$ cat src/rtl/instr_fetch_queue.sv
// Instruction fetch queue: issues sequential fetches, pairs in-order responses with
// their PCs, presents the oldest filled entry to decode, and drains stale responses after a redirect.
module instr_fetch_queue #(
   parameter int                    DATA_WIDTH  = 64,
   parameter int                    INSTR_WIDTH = 32,
   parameter int                    DEPTH       = 4,
   parameter logic [DATA_WIDTH-1:0] RESET_PC    = '0
) (
   input  logic                   i_clk,
   input  logic                   i_rst,
   input  logic [DATA_WIDTH-1:0]  i_PC,
   input  logic                   i_redirect,
   output logic                   o_imem_req_valid,
   output logic [DATA_WIDTH-1:0]  o_imem_addr,
   input  logic                   i_imem_req_ready,
   input  logic                   i_imem_rsp_valid,
   input  logic [INSTR_WIDTH-1:0] i_imem_rsp_data,
   output logic                   o_instr_valid,
   output logic [INSTR_WIDTH-1:0] o_instr,
   output logic [DATA_WIDTH-1:0]  o_instr_pc,
   input  logic                   i_instr_ready,
   output logic                   o_rsp_err
);
   localparam int AW = $clog2(DEPTH);
   localparam int CW = AW + 1;

   typedef enum logic {RUN, DRAIN} state_t;

   typedef struct packed {
      logic [DATA_WIDTH-1:0]  pc;
      logic [INSTR_WIDTH-1:0] instr;
   } entry_t;

   state_t                state, state_nxt;
   logic [DATA_WIDTH-1:0] fetch_pc;
   entry_t                q [DEPTH];
   logic [DEPTH-1:0]      filled;
   logic [AW-1:0]         head, tail, fptr;
   logic [CW-1:0]         alloc_cnt, unfilled_cnt, drop_cnt, drop_nxt;
   logic                  req_acc, rsp_fill, rsp_drop, rsp_spur, pop;

   // Request eligibility uses only registered state, so a same-cycle pop never frees a slot.
   assign o_imem_req_valid = !i_rst && (state == RUN) && (alloc_cnt < CW'(DEPTH));
   assign o_imem_addr      = fetch_pc;
   assign req_acc          = o_imem_req_valid && i_imem_req_ready;

   assign o_instr_valid = (alloc_cnt != '0) && filled[head];
   assign o_instr       = q[head].instr;
   assign o_instr_pc    = q[head].pc;
   assign pop           = o_instr_valid && i_instr_ready;

   assign rsp_drop = i_imem_rsp_valid && (drop_cnt != '0);
   assign rsp_fill = i_imem_rsp_valid && (drop_cnt == '0) && (unfilled_cnt != '0);
   assign rsp_spur = i_imem_rsp_valid && (drop_cnt == '0) && (unfilled_cnt == '0);

   always_comb begin
      drop_nxt  = drop_cnt - CW'(rsp_drop);
      if (i_redirect && state == RUN)
         drop_nxt = unfilled_cnt + CW'(req_acc) - CW'(rsp_fill);
      state_nxt = (drop_nxt != '0) ? DRAIN : RUN;
   end

   always_ff @(posedge i_clk or posedge i_rst) begin
      if (i_rst) begin
         state        <= RUN;
         fetch_pc     <= RESET_PC;
         filled       <= '0;
         head         <= '0;
         tail         <= '0;
         fptr         <= '0;
         alloc_cnt    <= '0;
         unfilled_cnt <= '0;
         drop_cnt     <= '0;
         o_rsp_err    <= 1'b0;
      end else begin
         state    <= state_nxt;
         drop_cnt <= drop_nxt;
         if (rsp_spur)
            o_rsp_err <= 1'b1;
         if (i_redirect) begin
            // A concurrent pop has already been consumed; everything else is discarded.
            fetch_pc     <= i_PC & ~DATA_WIDTH'(3);
            filled       <= '0;
            head         <= '0;
            tail         <= '0;
            fptr         <= '0;
            alloc_cnt    <= '0;
            unfilled_cnt <= '0;
         end else begin
            if (req_acc) begin
               fetch_pc     <= fetch_pc + DATA_WIDTH'(4);
               filled[tail] <= 1'b0;
               tail         <= tail + AW'(1);
            end
            if (rsp_fill) begin
               filled[fptr] <= 1'b1;
               fptr         <= fptr + AW'(1);
            end
            if (pop)
               head <= head + AW'(1);
            alloc_cnt    <= alloc_cnt + CW'(req_acc) - CW'(pop);
            unfilled_cnt <= unfilled_cnt + CW'(req_acc) - CW'(rsp_fill);
         end
      end
   end

   // Payload storage needs no reset; validity is carried by filled/alloc_cnt.
   always_ff @(posedge i_clk) begin
      if (!i_redirect && req_acc)
         q[tail].pc <= fetch_pc;
      if (!i_redirect && rsp_fill)
         q[fptr].instr <= i_imem_rsp_data;
   end
endmodule

$ cat config.mk
export PLATFORM = ihp-sg13g2
export DESIGN_NAME = instr_fetch_queue
export DESIGN_NICKNAME = d
export VERILOG_FILES = /design/src/rtl/instr_fetch_queue.sv
export SDC_FILE = /design/constraint.sdc
export NUM_CORES = 1
export LEC_CHECK = 0
export ABC_AREA = 1
export BUFFER_PORTS_ARGS = -buffer_cell sg13g2_buf_2
export CAP_MARGIN = 20
export CORE_ASPECT_RATIO = 0.8
export CORE_MARGIN = 20
export CORE_UTILIZATION = 51
export CTS_BUF_LIST = sg13g2_buf_4 sg13g2_buf_8 sg13g2_buf_16
export CTS_CLUSTER_SIZE = 5
export DETAILED_ROUTE_END_ITERATION = 8
export HOLD_SLACK_MARGIN = 0.06
export PLACE_DENSITY = 0.84
export SLEW_MARGIN = 30
export SYNTH_ARGS = -nofsm -noshare
export SYNTH_HDL_FRONTEND = slang
export SYNTH_SLANG_ARGS = --single-unit
$ cat constraint.sdc
create_clock -name i_clk -period 5.2 [get_ports i_clk]
set_input_delay 1.04 -clock i_clk [delete_from_list [all_inputs] [get_ports i_clk]]
set_output_delay 1.04 -clock i_clk [all_outputs]
set_load 0.02 [all_outputs]
==> impl_metrics.toml, run 1 <==
[pwr]
power.switching_w = 0.00238
vdd_drop_max_v = 0.00461
seqPwrFrac_pct = 49.6
switching_share_pct = 20.7
p_int_w = 0.00913
p_comb_share_pct = 12.0
power.density_nw_per_um2 = 233
p_leak_nw = 1960
power_frac_clock_pct = 38.4

[cts]
numCtsBuffers = 109
cts-root-buf = "buf_16"
cts.path.max_buffers = 3
cts.clk_slew.worst_paths_ns = 0.02
cts_sinks = 459
cts_tree = "done"
clock_latency_ns = 0.33
htree_levels = 4
cts_hold_buf = 0
post-cts-setup-buffer-count = 0
cts_resized = 0

[sta]
period_minus_slack_ns = 3.68
period_share_pct = 70.7
rsz0062_at_grt = "no"
setup_viol = 0
maxSlewViolCount = 0
skew_ns = 0.0205
finalSetupTns_ns = 0
max_freq_mhz = 272
hold_viol_final = 0
tightest_slew_ns = 0.472
drv_fanout = 1
relSlewSlack_pct = 81.2

[synth]
ys_ff_latch = 459
syn_inst = 2449
yosysWarnings = 1
synth_common_cells = "nand2_1 (640), dfrbpq_1 (459), o21ai_1 (439)"
synth_top_area_share_pct = 57.4
synthMuxAreaShare_pct = 0.0926
synth_compound_area_share_pct = 19.4
syn_area_um2 = 39200
synth_xor_area_share_pct = 1.41
synth_ff_type = "dfrbpq_1"
yosysTopAreaCell = "dfrbpq_1"
syn_area_per_cell_um2 = 16.0
synthTopCellsByArea = "dfrbpq_1 (57%), nand2_1 (12%), o21ai_1 (10%), a21oi_1 (4.8%), a22oi_1 (4.2%)"
synth_comb_area_leader = "compound AO/OA/AOI/OAI gates"
yosysUniqueCellTypes = 33
synth-simple-area-share_pct = 15.3
synth-seq-area-share_pct = 57.4
synth_most_common_cell = "nand2_1"

[run]
max-cap-violations = 0

[drt]
firstDrtPassIters = 5
wl_um = 88100
wl_metal2_um = 47100
drt.antenna.violating_nets = 0
top_layer = "Metal5"
drt-initial-drc-count = 1115
wl_metal3_um = 37100
routedWlPerCell_um = 27.3
route.metal4.wl_um = 3880
viasPerCell = 6.04
drc = 0
vias = 19500

[global_routing]
overflow = 0
track_usage_pct = 11.1
antenna_found_initial = 0
grt_pass1_vias = 19400
grt_pass1_wl_um = 135000
grt_start_max_net_pins = 17

[cells_and_area]
antennaDiodeCount = 0
area_delta_synth_final_pct = 26.3
fin_util_pct = 66.1
drive_above_1_share_pct = 12.1
layout.nets = 3327

[placement]
post-dp-hpwl_um = 67200
gp_congestion = 0.531
port_buffers = 258

[floorplan]
initial_core_util_pct = 52.3
rows = 64
die_area_um2 = 101000
die_x_um = 350
coreArea_um2 = 74900
die_y_um = 288
n_tap_cell = 0
ioPinCount = 265

[critical_path]
crit_fanout = 7
crit_type = "reg2reg"
start_kind = "register"
crit_required_ns = 5.40
cp-end-kind = "register"
arrival_ns = 3.87

[outcome]
outcome = "finished, violations left"
violations = "fanout limit"

[hold_path]
hold_path_class = "reg2reg"
==> layout make-up <==
cell class | count | area (µm²)
Fill cell | 3434 | 25400
Clock inverter | 1 | 5.44
Tie cell | 380 | 2760
Sequential cell | 459 | 22500
Multi-Input combinational cell | 1628 | 14200
Clock buffer | 113 | 5130
Inverter | 140 | 769
Timing Repair Buffer | 507 | 4150
==> through the flow <==
step | total power, W | worst slack (ns) | cells | instance area [µm²] | hold slack, ns
2_1_floorplan | 0.00651 | 2.51 | 2827 | 41900 | 0.268
3_3_place_gp | 0.00705 | 1.75 | 3114 | 44400 | 0.277
3_5_place_dp | 0.00711 | 1.65 | 3114 | 44400 | 0.280
4_1_cts | 0.0115 | 1.63 | 3228 | 49500 | 0.288
5_1_grt | 0.0118 | 1.22 | 3228 | 49500 | 0.295
6_report | 0.0115 | 1.52 | 3228 | 49500 | 0.286
==> layout by cell type, fill, tap and decap left out, types with 113 or more instances in the layout <==
master | synthesis | layout
nand2_1 | 640 | 640
dfrbpq_1 | 459 | 459
o21ai_1 | 439 | 439
tiehi | 1 | 376
buf_2 | 11 | 258
buf_1 | 202 | 249
a21oi_1 | 208 | 208
a22oi_1 | 153 | 153
inv_1 | 136 | 137
buf_16 | 1 | 113
==> path summary, 6_finish.rpt <==
| kind | startpoint | to | slack [ns] | cells past startpoint |
|---|---|---|---|---|
| min in group asynchronous | i_rst | o_imem_addr[56]$_DFFE_PP0P_ | 1.21 | 2 |
| min reg2reg | q[3][54]$_DFFE_PP_ | q[3][54]$_DFFE_PP_ | 0.29 | 2 |
| max reg2reg | o_imem_addr[2]$_DFFE_PP0P_ | o_imem_addr[63]$_DFFE_PP0P_ | 1.52 | 16 |
| max in group asynchronous | i_rst | o_imem_addr[11]$_DFFE_PP0P_ | 3.02 | 6 |
| min | q[3][54]$_DFFE_PP_ | q[3][54]$_DFFE_PP_ | 0.29 | 2 |
| max | o_imem_addr[2]$_DFFE_PP0P_ | o_imem_addr[63]$_DFFE_PP0P_ | 1.52 | 16 |
==> per-layer routing <==
metal | up-vias | track usage [%]
Metal4 | 4 | 0.359
Metal1 | 9773 | -
Metal5 | - | 0
Metal3 | 614 | 16.8
Metal2 | 9102 | 28.6
==> critical path, stage by stage (launching register included) <==
cell	delay (ns)
dfrbpq_1	0.29
nand2_2	0.12
nor3_2	0.16
nand4_1	0.27
nor3_2	0.21
nand4_1	0.40
nor3_1	0.29
nand4_1	0.28
nor3_1	0.31
nand4_1	0.29
nor3_2	0.16
nand3_1	0.17
nor3_1	0.31
nand2_1	0.11
nand2_1	0.05
nand3_1	0.08
nand2_1	0.05
==> power by group through the flow <==
stage / Sequential [W] / Combinational [W] / Clock, W
4_1_cts: 0.00571 / 0.00139 / 0.00443
2_1_floorplan: 0.00569 / 0.000817 / 0
5_1_grt: 0.00575 / 0.00152 / 0.00458
3_3_place_gp: 0.00572 / 0.00133 / 0
3_5_place_dp: 0.00574 / 0.00137 / 0
6_report: 0.00571 / 0.00138 / 0.00442
==> registers in the layout, summed over array words and instances, names as in the netlist <==
| signal | count |
|---|---|
| alloc_cnt | 3 |
| tail | 2 |
| o_rsp_err | 1 |
| unfilled_cnt | 3 |
| o_imem_addr | 62 |
| drop_cnt | 3 |
| filled | 4 |
| state | 1 |
| head | 2 |
| fptr | 2 |
| q | 376 |
==> cells by family after synthesis <==
group | after synthesis
AOI/OAI and AO/OA | 806
and+or+nand+nor | 782
DFF | 459
buffers and inverters | 360
xor gates and xnor gates | 38
muxes | 2
other | 2
Power figures use the tool's default switching activity.
==> run 2: changes to the inputs <==
--- a/config.mk
+++ b/config.mk
@@ -15,7 +15,7 @@
 export CTS_CLUSTER_SIZE = 5
 export DETAILED_ROUTE_END_ITERATION = 8
 export HOLD_SLACK_MARGIN = 0.06
-export PLACE_DENSITY = 0.84
+export PLACE_DENSITY = 0.87
 export SLEW_MARGIN = 30
 export SYNTH_ARGS = -nofsm -noshare
 export SYNTH_HDL_FRONTEND = slang
==> constraint.sdc (replaced) <==
create_clock -name i_clk -period 3.3 [get_ports i_clk]
set_input_delay 0.66 -clock i_clk [delete_from_list [all_inputs] [get_ports i_clk]]
set_output_delay 0.66 -clock i_clk [all_outputs]
set_load 0.02 [all_outputs]
==> run 2 against run 1 <==
Combinational power grew 59%. Clock-buffer cell count unchanged. Sequential power increased by 58%. Largest cell class unchanged. Critical path type unchanged. Design area up 0.41%. The flow still finishes with violations (fanout limit). First-iteration DRC count grew 32%. Flip-flop and latch count unchanged. Critical endpoint is now o_imem_addr[62]$_DFFE_PP0P_. Highest routed layer unchanged. Cell count rose by 0.74%. Die area is the same. Register-to-register slack lost 1.2 ns. Global-route usage rose by 0.61 points.
==> impl_metrics.toml, run 2 (same netlist as run 1, synthesis figures left out) <==
[floorplan]
die_x_um = 350
coreArea_um2 = 74900
n_tap_cell = 0
die_y_um = 288
initial_core_util_pct = 52.3
rows = 64
ioPinCount = 265
die_area_um2 = 101000

[cts]
cts.clk_slew.worst_paths_ns = 0.02
cts_tree = "done"
cts-root-buf = "buf_16"
cts_resized = 0
cts.path.max_buffers = 3
htree_levels = 4
clock_latency_ns = 0.33
numCtsBuffers = 109
cts_sinks = 459

[sta]
maxSlewViolCount = 0
hold_ws_ns = 0.284
hold_viol_final = 0
setup_viol = 0
period_share_pct = 89.6
finalSetupTns_ns = 0
period_minus_slack_ns = 2.96
max_freq_mhz = 338
rsz0062_at_grt = "yes"
tightest_slew_ns = 0.542
skew_ns = 0.0243
relSlewSlack_pct = 78.4
drv_fanout = 1

[outcome]
violations = "fanout limit"
outcome = "finished, violations left"

[global_routing]
grt_start_max_net_pins = 17
antenna_found_initial = 0
grt_pass1_wl_um = 141000
track_usage_pct = 11.7
overflow = 0
grt_pass1_vias = 19600

[critical_path]
crit_type = "reg2reg"
cp-end-kind = "register"
arrival_ns = 3.16
start_kind = "register"
rr_worst_depth = 17
crit_required_ns = 3.50
crit_fanout = 7

[cells_and_area]
largest_reg_flops = 376
top_register = "q"
final_common_cell = "nand2_1"
area_delta_synth_final_pct = 26.8
fin_util_pct = 66.3
drive_above_1_share_pct = 12.3
stdcell_count = 3252
post-route-cell-area_um2 = 49700
antennaDiodeCount = 0
mostFrequentLayoutCells = "nand2_1 (640), dfrbpq_1 (459), o21ai_1 (439)"
layout.nets = 3351

[pwr]
vdd_drop_max_v = 0.0101
power.density_nw_per_um2 = 366
p_leak_nw = 1960

[drt]
drt.antenna.violating_nets = 0
wl_metal3_um = 39600
firstDrtPassIters = 5
drt-initial-drc-count = 1477
viasPerCell = 6.20
wl_um = 92700
vias = 20200
drc = 0
route.metal4.wl_um = 5680
routedWlPerCell_um = 28.5
top_layer = "Metal5"
wl_metal2_um = 47400

[run]
max-cap-violations = 0

[placement]
postPlaceCellArea_um2 = 44500
post-dp-hpwl_um = 69900
port_buffers = 258
gp_congestion = 0.527
place_inst = 3135

[hold_path]
hold_depth = 1
hold_path_class = "reg2reg"
[run 2: through the flow]
| step | total power (W) | setup WS, ns |
|---|---|---|
| final | 0.0182 | 0.342 |
| after CTS | 0.0182 | 0.157 |
| after global placement | 0.0111 | 0.381 |
| after floorplan | 0.0103 | 0.895 |
| after detailed placement | 0.0112 | 0.219 |
| after global routing | 0.0187 | -0.00614 |
[run 2: area by class of cell]
class	instances	area, µm²
fillers	3378	25200
flip-flops and latches	459	22500
multi-input cells	1628	14200
clock buffers	113	5130
repair buffers	531	4350
tie cells	380	2760
inverters	140	769
clock inverters	1	5.44
[run 2: final timing paths]
check | slack (ns) | startpoint | end
worst max-delay path | 0.34 | o_imem_addr[4]$_DFFE_PP0P_ | o_imem_addr[62]$_DFFE_PP0P_
worst min-delay path | 0.28 | o_rsp_err$_DFFE_PP0P_ | o_rsp_err$_DFFE_PP0P_
worst max register to register | 0.34 | o_imem_addr[4]$_DFFE_PP0P_ | o_imem_addr[62]$_DFFE_PP0P_
worst min register to register | 0.28 | o_rsp_err$_DFFE_PP0P_ | o_rsp_err$_DFFE_PP0P_
max in group asynchronous | 1.63 | i_rst | o_imem_addr[46]$_DFFE_PP0P_
min in group asynchronous | 0.83 | i_rst | o_imem_addr[28]$_DFFE_PP0P_
[run 2: report_power, final]
| part | switching (W) | internal [W] | total (W) |
|---|---|---|---|
| clock network | 0.00202 | 0.00495 | 0.00697 |
| registers | 0.000365 | 0.00866 | 0.00902 |
| logic | 0.00141 | 0.000785 | 0.00220 |
| total | 0.00380 | 0.0144 | 0.0182 |
[run 2: repair_timing]
item,4_1_cts,5_1_grt
setup endpoints to repair,0,8
setup buffers,0,3
hold buffers,0,0
[run 2: per-layer routing]
| layer | up-vias | global-route usage, % |
|---|---|---|
| Metal5 | - | 0 |
| Metal1 | 9818 | - |
| Metal3 | 852 | 17.9 |
| Metal2 | 9494 | 29.7 |
| Metal4 | 4 | 0.606 |
[run 2: critical path, cell delays in order, from the launching register on]
cell	delay, ns
dfrbpq_1	0.20
inv_2	0.10
nor3_2	0.21
nand4_1	0.18
nor3_2	0.21
nand4_1	0.17
buf_4	0.13
nor3_2	0.16
nand4_1	0.24
nor3_2	0.19
nand4_1	0.29
nor3_1	0.17
nand3_1	0.17
nor3_2	0.16
nand2_1	0.08
nand2_1	0.05
nand3_1	0.08
nand2_1	0.05
==> run 3: changes to the inputs <==
--- a/config.mk
+++ b/config.mk
@@ -7,7 +7,6 @@
 export LEC_CHECK = 0
 export ABC_AREA = 1
 export BUFFER_PORTS_ARGS = -buffer_cell sg13g2_buf_2
-export CAP_MARGIN = 20
 export CORE_ASPECT_RATIO = 0.8
 export CORE_MARGIN = 20
 export CORE_UTILIZATION = 51
@@ -16,6 +15,7 @@
 export DETAILED_ROUTE_END_ITERATION = 8
 export HOLD_SLACK_MARGIN = 0.06
 export PLACE_DENSITY = 0.87
+export SKIP_LAST_GASP = 1
 export SLEW_MARGIN = 30
 export SYNTH_ARGS = -nofsm -noshare
 export SYNTH_HDL_FRONTEND = slang
==> constraint.sdc (replaced) <==
create_clock -name i_clk -period 3.3 [get_ports i_clk]
set_input_delay 0.165 -clock i_clk [delete_from_list [all_inputs] [get_ports i_clk]]
set_output_delay 0.165 -clock i_clk [all_outputs]
set_load 0.02 [all_outputs]
==> run 3 against run 2 <==
The run still ends with fanout limit unresolved. Cell count grew 2.2%. Flip-flop and latch count is the same. Clock skew shrank 0.0020 ns. Highest routed layer unchanged. Largest cell class unchanged.
==> impl_metrics.toml, run 3 (same netlist as run 1, synthesis figures left out) <==
[outcome]
outcome = "finished, violations left"
violations = "fanout limit"

[cells_and_area]
area_delta_synth_final_pct = 30.0
post-route-cell-area_um2 = 50900
largest_reg_flops = 376
drive_above_1_share_pct = 12.0
stdcell_count = 3325
layout.nets = 3424
mostFrequentLayoutCells = "nand2_1 (640), dfrbpq_1 (459), o21ai_1 (439)"
top_register = "q"
final_common_cell = "nand2_1"
antennaDiodeCount = 0

[drt]
drc = 0
drt.antenna.violating_nets = 0
vias = 21300
drt-initial-drc-count = 1847
viasPerCell = 6.41
wl_um = 99700
firstDrtPassIters = 5
routedWlPerCell_um = 30.0

[cts]
cts_sinks = 459
htree_levels = 4
clock_latency_ns = 0.34
cts.clk_slew.worst_paths_ns = 0.03
cts_resized = 0
cts.path.max_buffers = 3
numCtsBuffers = 109
cts_tree = "done"
cts-root-buf = "buf_16"

[floorplan]
n_tap_cell = 0
ioPinCount = 265
die_y_um = 288
coreArea_um2 = 74900
die_x_um = 350
die_area_um2 = 101000
initial_core_util_pct = 52.3
rows = 64

[run]
max-cap-violations = 0

[critical_path]
cp-end-kind = "register"
crit_chain = "nand2_2 -> nor3_2 -> nand4_1 -> nor3_2 -> nand4_1 -> buf_4 -> nor3_1 -> nand4_1 -> buf_2 -> nor3_1 -> nand4_1 -> buf_2 -> nor3_2 -> nand3_1 -> inv_1 -> a21oi_1 -> o21ai_1 -> nand3_1"
crit_family = "simple AND/OR/NAND/NOR gates"
worstReg2RegStart = "o_imem_addr[2]$_DFFE_PP0P_"
slowest_stage = "dfrbpq_1"
crit_start = "o_imem_addr[2]$_DFFE_PP0P_"
cp_common_cell = "nand4_1"
path_buf_inv = 4
worst_path_largest_cell_delay_ns = 0.27
cp.depth = 18
crit_type = "reg2reg"
start_kind = "register"
arrival_ns = 3.30
crit_required_ns = 3.46
crit_fanout = 7
rr_worst_depth = 18

[pwr]
total_power_w = 0.0184
switching_share_pct = 21.3
vdd_drop_max_v = 0.0183
power.density_nw_per_um2 = 360
power.switching_w = 0.00391
p_int_w = 0.0144
seqPwrFrac_pct = 49.2
p_comb_share_pct = 12.5
power_frac_clock_pct = 38.3
p_leak_nw = 1910

[placement]
post-dp-hpwl_um = 70100
preCtsSetupSlack_ns = 0.228
gp_congestion = 0.542
postPlaceCellArea_um2 = 44400
place_inst = 3124
port_buffers = 258

[sta]
maxSlewViolCount = 0
period_share_pct = 95.3
tightest_slew_ns = 0.585
skew_ns = 0.0223
drv_fanout = 1
worst_slack_ns = 0.156
hold_viol_final = 0
setup_viol = 0
period_minus_slack_ns = 3.14
max_freq_mhz = 318
relSlewSlack_pct = 76.7

[global_routing]
track_usage_pct = 12.5
overflow = 0
grt_start_max_net_pins = 17
grt_pass1_wl_um = 148000
grt_pass1_vias = 20300
antenna_found_initial = 0

[hold_path]
hold_depth = 3
min_from = "i_PC[46]"
hold_path_class = "in2reg"
==> run 3: cell count changes in the layout (fill, tap and decap cells not counted), sizes merged <==
cell / change
buf: -6
dlygate4sd3: +79
==> run 3: power groups by stage <==
stage	Combinational, W	Sequential (W)	Clock [W]
finish	0.00229	0.00903	0.00703
detailed placement	0.00218	0.00906	0
global route	0.00251	0.00908	0.00725
floorplan	0.00129	0.00897	0
CTS	0.00227	0.00902	0.00699
global placement	0.00211	0.00901	0
==> run 3: cell type report <==
cell class | instances | area (µm²)
clock buffers | 113 | 5130
clock inverters | 1 | 5.44
fillers | 3275 | 24000
inverters | 140 | 769
multi-input cells | 1628 | 14200
flip-flops and latches | 459 | 22500
tie cells | 380 | 2760
repair buffers | 604 | 5590
==> run 3: worst paths after layout <==
check / to / slack (ns)
min in group asynchronous: o_rsp_err$_DFFE_PP0P_ / 0.30
max reg2reg: o_imem_addr[54]$_DFFE_PP0P_ / 0.16
max in group asynchronous: o_imem_addr[46]$_DFFE_PP0P_ / 1.98
min reg2reg: o_rsp_err$_DFFE_PP0P_ / 0.28
min: o_imem_addr[46]$_DFFE_PP0P_ / 0.1
max: o_imem_addr[54]$_DFFE_PP0P_ / 0.16
==> run 3: stage by stage <==
stage	utilization [%]	hold WS (ns)	TNS, ns
final	68.0	0.0979	0
after global routing	68.0	0.0640	-0.153
after CTS	67.8	0.0607	0
after detailed placement	59.3	0.276	0
after global placement	59.3	0.274	0
after floorplan	-	0.268	0
==> run 3: worst register-to-register path, stage by stage (launching register included) <==
cell	delay, ns
dfrbpq_1	0.27
nand2_2	0.12
nor3_2	0.18
nand4_1	0.20
nor3_2	0.24
nand4_1	0.24
buf_4	0.14
nor3_1	0.18
nand4_1	0.16
buf_2	0.13
nor3_1	0.15
nand4_1	0.15
buf_2	0.12
nor3_2	0.09
nand3_1	0.17
inv_1	0.08
a21oi_1	0.07
o21ai_1	0.05
nand3_1	0.22
==> run 3: per-layer routing <==
metal | vias to the layer above | global-route usage (%) | routed length (µm)
Metal1 | 9970 | - | -
Metal2 | 9981 | 32.0 | 49300
Metal3 | 1327 | 18.5 | 41200
Metal4 | 40 | 0.977 | 8940
Metal5 | - | 0 | 220
==> run 3: repair_timing <==
item | CTS | global route
setup endpoints to repair | 0 | 12
endpoints found under the hold margin | 129 | 3
setup buffers | 0 | 8
hold buffers | 76 | 3
